**config.mk**
```make
export PLATFORM = ihp-sg13g2
export DESIGN_NAME = dmem_arbiter
export DESIGN_NICKNAME = d
export VERILOG_FILES = /design/src/rtl/dmem_arbiter.sv
export SDC_FILE = /design/constraint.sdc
export NUM_CORES = 1
export LEC_CHECK = 0
export BUFFER_PORTS_ARGS = -buffer_cell sg13g2_buf_1
export CORE_MARGIN = 20
export CORE_UTILIZATION = 52
export CTS_CLUSTER_DIAMETER = 30
export DETAILED_ROUTE_END_ITERATION = 16
export GPL_ROUTABILITY_DRIVEN = 0
export MAX_ROUTING_LAYER = Metal4
export PLACE_DENSITY = 0.85
export SYNTH_ARGS = -nofsm -noshare
export SYNTH_HDL_FRONTEND = slang
export SYNTH_SLANG_ARGS = --single-unit
```
**constraint.sdc**
```tcl
create_clock -name clock -period 7.3 [get_ports clock]
set_input_delay 1.825 -clock clock [delete_from_list [all_inputs] [get_ports clock]]
set_output_delay 1.825 -clock clock [all_outputs]
set_load 0.01 [all_outputs]
```
**src/rtl/dmem_arbiter.sv**
```systemverilog
// ---------------------------------------------------------------------------
// dmem_arbiter
//
// Lets the core's load/store port (port 0) and the program loader/debug
// port (port 1) share the single-ported data memory. Only one transaction
// is in flight at a time. Requests that are misaligned or outside the memory
// are answered with an error and never reach the memory.
//
// Parameters
//   MEM_WORDS     number of 32-bit words behind the arbiter
//   READ_LATENCY  cycles from the MemRead edge to valid read_data (1..7)
//
// Ports
//   clock, reset            single rising-edge clock, async active-high reset
//   pX_req/we/addr/wdata    request from port X, held until its ack
//   pX_ack                  one-cycle completion pulse for port X
//   pX_err                  valid with pX_ack, 1 = access rejected
//   pX_rdata                last successful read result of port X
//   busy                    high whenever a transaction is being handled
//   MemRead/MemWrite        memory strobes, high only in the ACCESS cycle
//   endereco/write_data     memory address and write data (held between uses)
//   read_data               memory read data
// ---------------------------------------------------------------------------
module dmem_arbiter #(
  parameter int MEM_WORDS    = 256,
  parameter int READ_LATENCY = 1
) (
  input  logic        clock,
  input  logic        reset,
  input  logic        p0_req,
  input  logic        p0_we,
  input  logic [31:0] p0_addr,
  input  logic [31:0] p0_wdata,
  input  logic        p1_req,
  input  logic        p1_we,
  input  logic [31:0] p1_addr,
  input  logic [31:0] p1_wdata,
  output logic        p0_ack,
  output logic        p0_err,
  output logic [31:0] p0_rdata,
  output logic        p1_ack,
  output logic        p1_err,
  output logic [31:0] p1_rdata,
  output logic        busy,
  output logic        MemRead,
  output logic        MemWrite,
  output logic [31:0] endereco,
  output logic [31:0] write_data,
  input  logic [31:0] read_data
);

  typedef enum logic [1:0] {
    IDLE,
    ACCESS,
    WAIT,
    RESP
  } state_t;

  localparam logic [29:0] WORD_LIMIT = 30'(MEM_WORDS);
  localparam logic [2:0]  LATENCY    = 3'(READ_LATENCY);

  state_t      state;
  state_t      next_state;

  logic        any_req;
  logic        sel_port;
  logic        sel_we;
  logic [31:0] sel_addr;
  logic [31:0] sel_wdata;
  logic        sel_err;

  logic        grant;
  logic        last;
  logic        lat_we;
  logic        lat_err;
  logic [2:0]  wait_cnt;

  // Request selection. With both ports asking, the one that was not served
  // last wins; a lone requester always wins. The error check is done on the
  // request being granted so that a rejected access can be answered in the
  // very next cycle without touching the memory.
  always_comb begin
    any_req = p0_req | p1_req;
    if (p0_req && p1_req)
      sel_port = ~last;
    else
      sel_port = p1_req;
    sel_we    = sel_port ? p1_we    : p0_we;
    sel_addr  = sel_port ? p1_addr  : p0_addr;
    sel_wdata = sel_port ? p1_wdata : p0_wdata;
    sel_err   = (sel_addr[1:0] != 2'b00) || (sel_addr[31:2] >= WORD_LIMIT);
  end

  // State register. Reset forces IDLE at once, which also drops the strobes
  // and busy through the output decode; an in-flight transaction is lost.
  always_ff @(posedge clock or posedge reset) begin
    if (reset)
      state <= IDLE;
    else
      state <= next_state;
  end

  // Next-state decode. ACCESS and RESP always last one cycle; WAIT runs
  // until the latency counter reaches its final cycle.
  always_comb begin
    next_state = state;
    case (state)
      IDLE: begin
        if (any_req)
          next_state = sel_err ? RESP : ACCESS;
      end
      ACCESS: begin
        next_state = lat_we ? RESP : WAIT;
      end
      WAIT: begin
        if (wait_cnt == 3'd1)
          next_state = RESP;
      end
      RESP: begin
        next_state = IDLE;
      end
      default: begin
        next_state = IDLE;
      end
    endcase
  end

  // Transaction registers. The grant edge captures the granted request;
  // the memory address/data registers are only loaded for accesses that
  // will really be issued, so a rejected request leaves them untouched.
  // Read data is taken only on the last WAIT cycle, into the requester's
  // own result register.
  always_ff @(posedge clock or posedge reset) begin
    if (reset) begin
      grant      <= 1'b0;
      last       <= 1'b1;
      lat_we     <= 1'b0;
      lat_err    <= 1'b0;
      wait_cnt   <= 3'd0;
      endereco   <= 32'd0;
      write_data <= 32'd0;
      p0_rdata   <= 32'd0;
      p1_rdata   <= 32'd0;
    end else begin
      case (state)
        IDLE: begin
          if (any_req) begin
            grant   <= sel_port;
            last    <= sel_port;
            lat_we  <= sel_we;
            lat_err <= sel_err;
            if (!sel_err) begin
              endereco   <= sel_addr;
              write_data <= sel_wdata;
            end
          end
        end
        ACCESS: begin
          if (!lat_we)
            wait_cnt <= LATENCY;
        end
        WAIT: begin
          wait_cnt <= wait_cnt - 3'd1;
          if (wait_cnt == 3'd1) begin
            if (grant)
              p1_rdata <= read_data;
            else
              p0_rdata <= read_data;
          end
        end
        default: begin
        end
      endcase
    end
  end

  // Output decode. Strobes exist only in ACCESS and are mutually exclusive
  // by construction; ack/err go to the granted port only in RESP.
  always_comb begin
    busy     = (state != IDLE);
    MemRead  = 1'b0;
    MemWrite = 1'b0;
    p0_ack   = 1'b0;
    p1_ack   = 1'b0;
    p0_err   = 1'b0;
    p1_err   = 1'b0;
    if (state == ACCESS) begin
      MemWrite = lat_we;
      MemRead  = ~lat_we;
    end
    if (state == RESP) begin
      p0_ack = ~grant;
      p1_ack = grant;
      p0_err = ~grant & lat_err;
      p1_err = grant & lat_err;
    end
  end

endmodule

```
==> flow_metrics.env, run 1 <==
export IMPL_wl_metal3_um=12500
export IMPL_status="complete, but fails checks"
export IMPL_synth_distinct_cells=29
export IMPL_tritoncts="built"
export IMPL_hold_slack_ps=268
export IMPL_cts_root_buf="buf_8"
export IMPL_top_layer_used="Metal4"
export IMPL_finalMaxSlewViolations=0
export IMPL_rows=37
export IMPL_p_sw_mw=0.567
export IMPL_hold_viol_final=0
export IMPL_drv_fanout=1
export IMPL_syn_instance_count=399
export IMPL_reg2reg_slack_ps=4880
export IMPL_worstMarginPinSlew_ps=432
export IMPL_path_cells="buf_1, inv_1, o21ai_1, buf_1, nor3_2, o21ai_1, buf_1, buf_1, buf_1, mux2_1"
export IMPL_antenna_left=0
export IMPL_critPathRequiredTime_ps=7530
export IMPL_die_y_um=183
export IMPL_min_delay_path_depth=1
export IMPL_fillers=807
export IMPL_drt_pass1_iterations=4
export IMPL_drive_gt1_frac=0.0760
export IMPL_synth_most_common_cell="mux2_1"
export IMPL_p_leak_nw=479
export IMPL_initial_core_util=0.534
export IMPL_num_antenna_cells=0
export IMPL_post_drt_via_cell_ratio=5.62
export IMPL_post_place_ws_ps=3110
export IMPL_grt_pass1_wl_um=38700
export IMPL_critPathMaxFanout=8
export IMPL_fin_crit_sh=0.520
export IMPL_cts_resized_gates=0
export IMPL_multiInputGateArea_um2=3530
export IMPL_io_buffers=300
export IMPL_rsz0062_at_grt="no"
export IMPL_routedWlPerCell_um=33.7
export IMPL_fin_crit_ps=3800
export IMPL_numCtsBuffers=49
export IMPL_grt_overflow=0
export IMPL_worstHoldStart="endereco[26]"
export IMPL_synth_commonest_cells="mux2_1 (146), dfrbpq_1 (137), and2_1 (26), o21ai_1 (9)"
export IMPL_clk_latency_ps=360
export IMPL_yosysTopAreaCellShare=0.628
export IMPL_fmaxAchievable_mhz=263
export IMPL_max_slew_margin=0.828
export IMPL_area_delta_synth_final_pct=34.1
export IMPL_r2r_cells=8
export IMPL_endpoint_kind="flip-flop"
export IMPL_cts_setup_buffers=0
export IMPL_grt_pass1_vias=4887
export IMPL_yosys_area_top_type="dfrbpq_1"
export IMPL_r2r_start="last"
export IMPL_arrival_ps=4030
export IMPL_drt_iter0_drc=173
export IMPL_clkPwrFrac=0.337
export IMPL_skew_ps=6.82
export IMPL_max_stage_delay_ps=370
export IMPL_reg2reg_to="endereco[2]"
export IMPL_yosys_warnings=1
export IMPL_synth_area_leaders="dfrbpq_1 (63%), mux2_1 (25%), and2_1 (2.2%), buf_16 (1.7%), nor4_2 (1.4%)"
export IMPL_powerDensity_nw_per_um2=192
export IMPL_grtUsageTotal=0.143
export IMPL_switching_share=0.206
export IMPL_startpoint_type="primary input"
export IMPL_drc=0
export IMPL_core_um2=20000
export IMPL_metal2_length_um=13500
export IMPL_ys_ff_latch=137
export IMPL_seqCellArea_um2=6710
export IMPL_vias=4359
export IMPL_avgSynthCellArea_um2=26.8
export IMPL_power_internal_mw=2.18
export IMPL_clock_path_buffers=3
export IMPL_path_buf_inv=6
export IMPL_final_nets=935
export IMPL_antenna_found_initial=0
export IMPL_critPathMostFrequentCell="buf_1"
export IMPL_tns_ps=0
export IMPL_worst_ir_drop_vdd_v=0.00263
export IMPL_hold_end="endereco[26]"
export IMPL_finalWorstSetupSlack_ps=3500
export IMPL_dieWidth_um=183
export IMPL_hpwl_um=21400
export IMPL_cts_max_level=5
export IMPL_seq_area_frac_synth=0.628
export IMPL_setup_viol=0
export IMPL_tap_cell_count=0
export IMPL_p_comb_frac=0.164
export IMPL_ios=301
export IMPL_synthesis_nets=565
export IMPL_wl_metal4_um=165
export IMPL_cts_hold_buf=0
export IMPL_critPathKind="in2reg"
export IMPL_ys_flop_type="dfrbpq_1"
export IMPL_violations="max-fanout violations"
export IMPL_drt_total_wl_um=26200
export IMPL_p_seq_frac=0.498
export IMPL_path_clk_slew_ps=30
export IMPL_max_cap_violations=0
export IMPL_critPathTopFamily="buffers and inverters"
export IMPL_clkSinkCount=137
export IMPL_grt_max_degree=17
export IMPL_holdCritPathClass="reg2reg"
export IMPL_synth_area_um2=10700
export IMPL_slowest_stage="o21ai_1"
export IMPL_die_area_um2=33600
metrics by stage:
step / cell area, um2 / std cells / power [mW] / utilization
global route: 14300 / 776 / 2.84 / 0.716
detailed placement: 12800 / 718 / 1.82 / 0.639
floorplan: 10700 / 399 / 1.64 / -
finish: 14300 / 776 / 2.75 / 0.716
CTS: 14300 / 776 / 2.76 / 0.716
global placement: 12800 / 718 / 1.80 / 0.639
layer usage:
layer,GRT usage,vias up
Metal5,-,-
Metal4,0.000269,0
Metal3,0.171,43
Metal2,0.250,2035
Metal1,-,2281
power by group through the flow:
stage | sequential [mW] | combinational [mW] | clock (mW)
floorplan | 1.40 | 0.244 | 0
global placement | 1.36 | 0.439 | 0
detailed placement | 1.37 | 0.450 | 0
CTS | 1.37 | 0.459 | 0.931
global route | 1.38 | 0.491 | 0.967
finish | 1.37 | 0.452 | 0.927
sequential cells by signal, summed over array words and instances, names as in the netlist:
| name | count |
|---|---|
| grant | 1 |
| last | 1 |
| p0_rdata | 32 |
| wait_cnt | 3 |
| lat_err | 1 |
| p1_rdata | 32 |
| state | 2 |
| endereco | 32 |
| write_data | 32 |
| lat_we | 1 |
kinds of logic (layout without fill, tap and decap cells):
family                 Yosys count  after routing  share of synthesized area
AO/OA/AOI/OAI                   16             16                     0.0144
buffers and inverters           33            410                     0.0423
flip-flops                     137            137                      0.628
AND/OR/NAND/NOR                 67             67                     0.0677
multiplexers                   146            146                      0.248
layout by cell type (no fill, tap or decap):
cell      Yosys  final
nand4_1       1      1
nor4_2        7      7
and4_2        1      1
mux2_1      146    146
and3_1        1      1
or2_1         1      1
and4_1        1      1
o21ai_1       9      9
nor4_1        6      6
nor2_1        5      5
nor3_2        1      1
nand2b_1      1      1
buf_1         6    344
a21oi_1       4      4
a21o_1        2      2
nor3_1        3      3
inv_1         8     17
a22oi_1       1      1
nand2_1       5      5
and2_1       26     26
nand3b_1      2      2
buf_16        4     16
buf_8         1     33
nor2b_1       4      4
nor2_2        1      1
nand3_1       1      1
dfrbpq_1    137    137
how the worst max path moves through the flow:
| stage | startpoint | to | slack, ps | cells after the start |
|---|---|---|---|---|
| after CTS | p0_req | endereco[2] | 3490 | 10 |
| after global routing | p0_req | endereco[3] | 3270 | 10 |
| final | p0_req | endereco[2] | 3500 | 10 |
| after floorplan | reset | endereco[0] | 2930 | 1 |
| after detailed placement | p0_req | endereco[2] | 3110 | 10 |
| after global placement | p0_req | endereco[5] | 3240 | 10 |
layout make-up:
class	count	share of cell area
Clock inverter	9	0.00342
Inverter	8	0.00304
Sequential cell	137	0.468
Multi-Input combinational cell	229	0.246
Timing Repair Buffer	344	0.174
Clock buffer	49	0.105
Note: power is estimated with default switching activity, not from simulation.
==> run 2: changes to the inputs <==
--- a/config.mk
+++ b/config.mk
@@ -7,12 +7,12 @@
 export LEC_CHECK = 0
 export BUFFER_PORTS_ARGS = -buffer_cell sg13g2_buf_1
 export CORE_MARGIN = 20
-export CORE_UTILIZATION = 52
+export CORE_UTILIZATION = 48
 export CTS_CLUSTER_DIAMETER = 30
 export DETAILED_ROUTE_END_ITERATION = 16
 export GPL_ROUTABILITY_DRIVEN = 0
 export MAX_ROUTING_LAYER = Metal4
-export PLACE_DENSITY = 0.85
+export PLACE_DENSITY = 0.79
 export SYNTH_ARGS = -nofsm -noshare
 export SYNTH_HDL_FRONTEND = slang
 export SYNTH_SLANG_ARGS = --single-unit
==> constraint.sdc (replaced) <==
create_clock -name clock -period 3.8 [get_ports clock]
set_input_delay 0.95 -clock clock [delete_from_list [all_inputs] [get_ports clock]]
set_output_delay 0.95 -clock clock [all_outputs]
set_load 0.01 [all_outputs]
==> run 2 against run 1 <==
Net effect: the flow still finishes with violations (max-fanout violations); design area is 0.16% higher; wire length down 4.1%; cell count increased by 0.39%; die area is 6.5% higher; clock power is 90% higher; worst hold slack lost 0.99 ps; worst setup slack got worse by 1900 ps; global-route usage down 1.4 points.
==> flow_metrics.env, run 2 (same netlist as run 1, synthesis figures left out) <==
export IMPL_drt_iter0_drc=148
export IMPL_drive_gt1_frac=0.0770
export IMPL_cts_root_buf="buf_8"
export IMPL_cts_resized_gates=0
export IMPL_powerDensity_nw_per_um2=365
export IMPL_die_area_um2=35800
export IMPL_violations="max-fanout violations"
export IMPL_startpoint_type="primary input"
export IMPL_tritoncts="built"
export IMPL_clk_latency_ps=380
export IMPL_routedWlPerCell_um=32.2
export IMPL_cts_hold_buf=0
export IMPL_critPathMaxFanout=8
export IMPL_antenna_found_initial=0
export IMPL_grt_max_degree=17
export IMPL_drv_fanout=1
export IMPL_fin_crit_ps=2250
export IMPL_arrival_ps=2480
export IMPL_fillers=937
export IMPL_vias=4302
export IMPL_reg2reg_slack_ps=1990
export IMPL_core_um2=21400
export IMPL_hpwl_um=21200
export IMPL_skew_ps=23.1
export IMPL_setup_viol=0
export IMPL_critPathRequiredTime_ps=4040
export IMPL_fmaxAchievable_mhz=445
export IMPL_post_drt_via_cell_ratio=5.52
export IMPL_max_stage_delay_ps=280
export IMPL_critPathLaunch="p0_req"
export IMPL_r2r_start="state[1]"
export IMPL_worstMarginPinSlew_ps=426
export IMPL_reg2reg_to="p0_rdata[6]"
export IMPL_clock_path_buffers=3
export IMPL_r2r_cells=8
export IMPL_tap_cell_count=0
export IMPL_holdCritPathClass="reg2reg"
export IMPL_die_y_um=189
export IMPL_final_common_cell="buf_1"
export IMPL_final_nets=938
export IMPL_endpoint_kind="flip-flop"
export IMPL_seqCellArea_um2=6710
export IMPL_grt_overflow=0
export IMPL_wl_metal4_um=276
export IMPL_post_place_ws_ps=1180
export IMPL_p_leak_nw=560
export IMPL_cts_setup_buffers=0
export IMPL_p_total_mw=5.23
export IMPL_max_cap_violations=0
export IMPL_area_delta_synth_final_pct=34.3
export IMPL_clkSinkCount=137
export IMPL_hold_slack_ps=267
export IMPL_drc=0
export IMPL_rsz0062_at_grt="no"
export IMPL_numCtsBuffers=49
export IMPL_ios=301
export IMPL_metal2_length_um=12400
export IMPL_cts_max_level=5
export IMPL_grt_pass1_wl_um=37200
export IMPL_num_antenna_cells=0
export IMPL_drt_total_wl_um=25100
export IMPL_final_cell_mix="buf_1 (346), mux2_1 (146), dfrbpq_1 (137)"
export IMPL_path_clk_slew_ps=20
export IMPL_endpoint="endereco[19]"
export IMPL_grt_pass1_vias=4970
export IMPL_io_buffers=300
export IMPL_status="complete, but fails checks"
export IMPL_finalWorstSetupSlack_ps=1550
export IMPL_initial_core_util=0.500
export IMPL_slowest_stage="o21ai_1"
export IMPL_multiInputGateArea_um2=3530
export IMPL_path_cells="buf_1, inv_1, o21ai_1, buf_1, and4_2, o21ai_1, buf_1, buf_1, buf_1, and2_1"
export IMPL_fin_crit_sh=0.592
export IMPL_critPathKind="in2reg"
export IMPL_wl_metal3_um=12400
export IMPL_design_area_um2=14400
export IMPL_max_slew_margin=0.830
export IMPL_hold_viol_final=0
export IMPL_rows=38
export IMPL_top_layer_used="Metal4"
export IMPL_dieWidth_um=189
export IMPL_antenna_left=0
export IMPL_tns_ps=0
export IMPL_critPathMostFrequentCell="buf_1"
export IMPL_drt_pass1_iterations=4
export IMPL_worst_ir_drop_vdd_v=0.00498
export IMPL_finalMaxSlewViolations=0
export IMPL_grtUsageTotal=0.129
export IMPL_dpl_cell_area_um2=12800
-- run 2: cell count changes in the layout (fill, tap and decap cells not counted), sizes merged --
| cell | change |
|---|---|
| buf | +3 |
-- run 2: routing by layer --
| layer | up-vias | track usage |
|---|---|---|
| Metal1 | 2276 | - |
| Metal2 | 1982 | 0.215 |
| Metal3 | 44 | 0.161 |
| Metal4 | 0 | 0.00136 |
| Metal5 | - | - |
-- run 2: worst max-delay path: cells and delay by family --
| kind | cells | cell delay (ps) |
|---|---|---|
| AO/OA/AOI/OAI | 2 | 410 |
| buffers and inverters | 6 | 890 |
| AND/OR/NAND/NOR | 2 | 260 |
-- run 2: worst min path at each step --
| stage | start | endpoint | slack [ps] | cells past startpoint |
|---|---|---|---|---|
| floorplan | endereco[27] | endereco[27] | 280 | 1 |
| global placement | endereco[19] | endereco[19] | 260 | 1 |
| detailed placement | endereco[12] | endereco[12] | 260 | 1 |
| CTS | endereco[12] | endereco[12] | 270 | 1 |
| global route | endereco[12] | endereco[12] | 280 | 1 |
| finish | endereco[12] | endereco[12] | 270 | 1 |
-- run 2: stage by stage --
| stage | instances | utilization |
|---|---|---|
| global route | 779 | 0.672 |
| finish | 779 | 0.672 |
| CTS | 779 | 0.672 |
| floorplan | 399 | - |
| global placement | 721 | 0.599 |
| detailed placement | 721 | 0.599 |
-- run 2: layout make-up --
| cell class | count | share of cell area |
|---|---|---|
| Timing Repair Buffer | 347 | 0.176 |
| Clock inverter | 9 | 0.00341 |
| Sequential cell | 137 | 0.468 |
| Clock buffer | 49 | 0.105 |
| Inverter | 8 | 0.00303 |
| Multi-Input combinational cell | 229 | 0.246 |
-- run 2: where the power goes --
group	internal [mW]	total, mW	switching [mW]
logic	0.456	0.858	0.402
registers	2.48	2.62	0.135
clock network	1.25	1.76	0.504
total	4.19	5.23	1.04
==> run 3: changes to the inputs <==
==> constraint.sdc (replaced) <==
create_clock -name clock -period 2.15 [get_ports clock]
set_input_delay 0.5375 -clock clock [delete_from_list [all_inputs] [get_ports clock]]
set_output_delay 0.5375 -clock clock [all_outputs]
set_load 0.01 [all_outputs]
==> run 3 against run 2 <==
Net effect: the flow still finishes with violations (max-fanout violations); non-clock buffer count increased by 5; via count about the same; sequential power rose by 77%; register-to-register slack lost 1400 ps; first-iteration DRC count up 42%; worst setup slack worse by 1100 ps; critical path depth fell by 6; critical endpoint is now p0_ack; global-route usage increased by 0.21 points; die area unchanged; largest power group unchanged; highest routed layer unchanged.
==> flow_metrics.env, run 3 (same netlist as run 1, synthesis figures left out) <==
export IMPL_drc=0
export IMPL_die_y_um=189
export IMPL_antenna_found_initial=0
export IMPL_metal2_length_um=12800
export IMPL_powerDensity_nw_per_um2=644
export IMPL_critPathMostFrequentCell="buf_1"
export IMPL_max_slew_margin=0.841
export IMPL_clk_latency_ps=370
export IMPL_critPathMaxFanout=8
export IMPL_startpoint_type="flip-flop"
export IMPL_critPathLaunch="state[0]"
export IMPL_critPathTopFamily="simple AND/OR/NAND/NOR gates"
export IMPL_fin_crit_sh=0.774
export IMPL_tap_cell_count=0
export IMPL_core_um2=21400
export IMPL_rows=38
export IMPL_arrival_ps=1130
export IMPL_post_drt_via_cell_ratio=5.49
export IMPL_slowest_stage="dfrbpq_1"
export IMPL_max_cap_violations=0
export IMPL_tns_ps=0
export IMPL_drt_pass1_iterations=4
export IMPL_ios=301
export IMPL_vias=4304
export IMPL_p_leak_nw=559
export IMPL_path_buf_inv=2
export IMPL_hpwl_um=20800
export IMPL_grt_overflow=0
export IMPL_cts_setup_buffers=0
export IMPL_num_antenna_cells=0
export IMPL_numCtsBuffers=49
export IMPL_cts_root_buf="buf_8"
export IMPL_final_nets=943
export IMPL_cts_resized_gates=0
export IMPL_drv_fanout=1
export IMPL_stdcell_count=784
export IMPL_drt_iter0_drc=210
export IMPL_clkSinkCount=137
export IMPL_cts_max_level=5
export IMPL_violations="max-fanout violations"
export IMPL_cts_hold_buf=0
export IMPL_fmaxAchievable_mhz=601
export IMPL_grt_pass1_vias=4914
export IMPL_endpoint_kind="primary output"
export IMPL_rsz0062_at_grt="no"
export IMPL_io_buffers=300
export IMPL_fillers=924
export IMPL_hold_viol_final=0
export IMPL_drt_total_wl_um=25300
export IMPL_worstMarginPinSlew_ps=399
export IMPL_max_stage_delay_ps=180
export IMPL_grt_max_degree=17
export IMPL_p_total_mw=9.28
export IMPL_initial_core_util=0.500
export IMPL_path_clk_slew_ps=20
export IMPL_grt_pass1_wl_um=37800
export IMPL_worstHoldStart="endereco[12]"
export IMPL_critPathKind="reg2out"
export IMPL_worst_ir_drop_vdd_v=0.00633
export IMPL_skew_ps=17.4
export IMPL_critPathRequiredTime_ps=1610
export IMPL_reg2reg_slack_ps=570
export IMPL_finalWorstSetupSlack_ps=486
export IMPL_top_layer_used="Metal4"
export IMPL_clock_path_buffers=3
export IMPL_fin_crit_ps=1660
export IMPL_dieWidth_um=189
export IMPL_routedWlPerCell_um=32.3
export IMPL_final_cell_mix="buf_1 (346), mux2_1 (146), dfrbpq_1 (137)"
export IMPL_die_area_um2=35800
export IMPL_drive_gt1_frac=0.0842
export IMPL_wl_metal4_um=255
export IMPL_wl_metal3_um=12300
export IMPL_setup_viol=0
export IMPL_post_place_ws_ps=116
export IMPL_design_area_um2=14400
export IMPL_final_common_cell="buf_1"
export IMPL_status="complete, but fails checks"
export IMPL_dpl_cell_area_um2=12800
export IMPL_r2r_start="last"
export IMPL_finalMaxSlewViolations=0
export IMPL_antenna_left=0
export IMPL_grtUsageTotal=0.131
export IMPL_path_cells="buf_1, and2_1, nor2b_1, buf_1"
export IMPL_holdCritPathClass="reg2reg"
export IMPL_area_delta_synth_final_pct=34.7
export IMPL_tritoncts="built"
export IMPL_dp_cells=726
run 3: cell count changes in the layout (fill, tap and decap cells not counted):
| cell | change |
|---|---|
| inv_2 | +1 |
| buf_2 | +5 |
| inv_1 | -1 |
run 3: area by class of cell:
| type | count | area (um2) | share of cell area |
|---|---|---|---|
| Sequential cell | 137 | 6710 | 0.466 |
| Multi-Input combinational cell | 229 | 3530 | 0.245 |
| Timing Repair Buffer | 352 | 2570 | 0.178 |
| Clock buffer | 49 | 1500 | 0.104 |
| Clock inverter | 9 | 49.0 | 0.00340 |
| Inverter | 8 | 45.4 | 0.00315 |
run 3: worst reg2reg max path: stages, from the launching register on:
cell,delay [ps]
dfrbpq_1,180
o21ai_1,260
buf_1,250
buf_2,190
buf_1,230
mux2_1,210
mux2_1,120
run 3: final timing paths:
path | end | depth (start not counted)
max reg2reg | endereco[4] | 6
min in group asynchronous | p1_rdata[19] | 2
max in group asynchronous | p1_rdata[25] | 5
min reg2reg | endereco[12] | 1
min | endereco[12] | 1
max | p0_ack | 4
run 3: layer usage:
metal	up-vias	global-route usage
Metal5	-	-
Metal1	2303	-
Metal4	0	0
Metal2	1959	0.223
Metal3	42	0.161
run 3: per-stage QoR:
stage / util / hold WS (ps)
finish: 0.674 / 267
global route: 0.674 / 277
CTS: 0.674 / 270
detailed placement: 0.601 / 263
global placement: 0.601 / 262
floorplan: - / 281
run 3: where the power goes:
group	switching, mW	total, mW	internal, mW
clock network	0.905	3.12	2.21
logic	0.713	1.52	0.810
registers	0.244	4.63	4.39
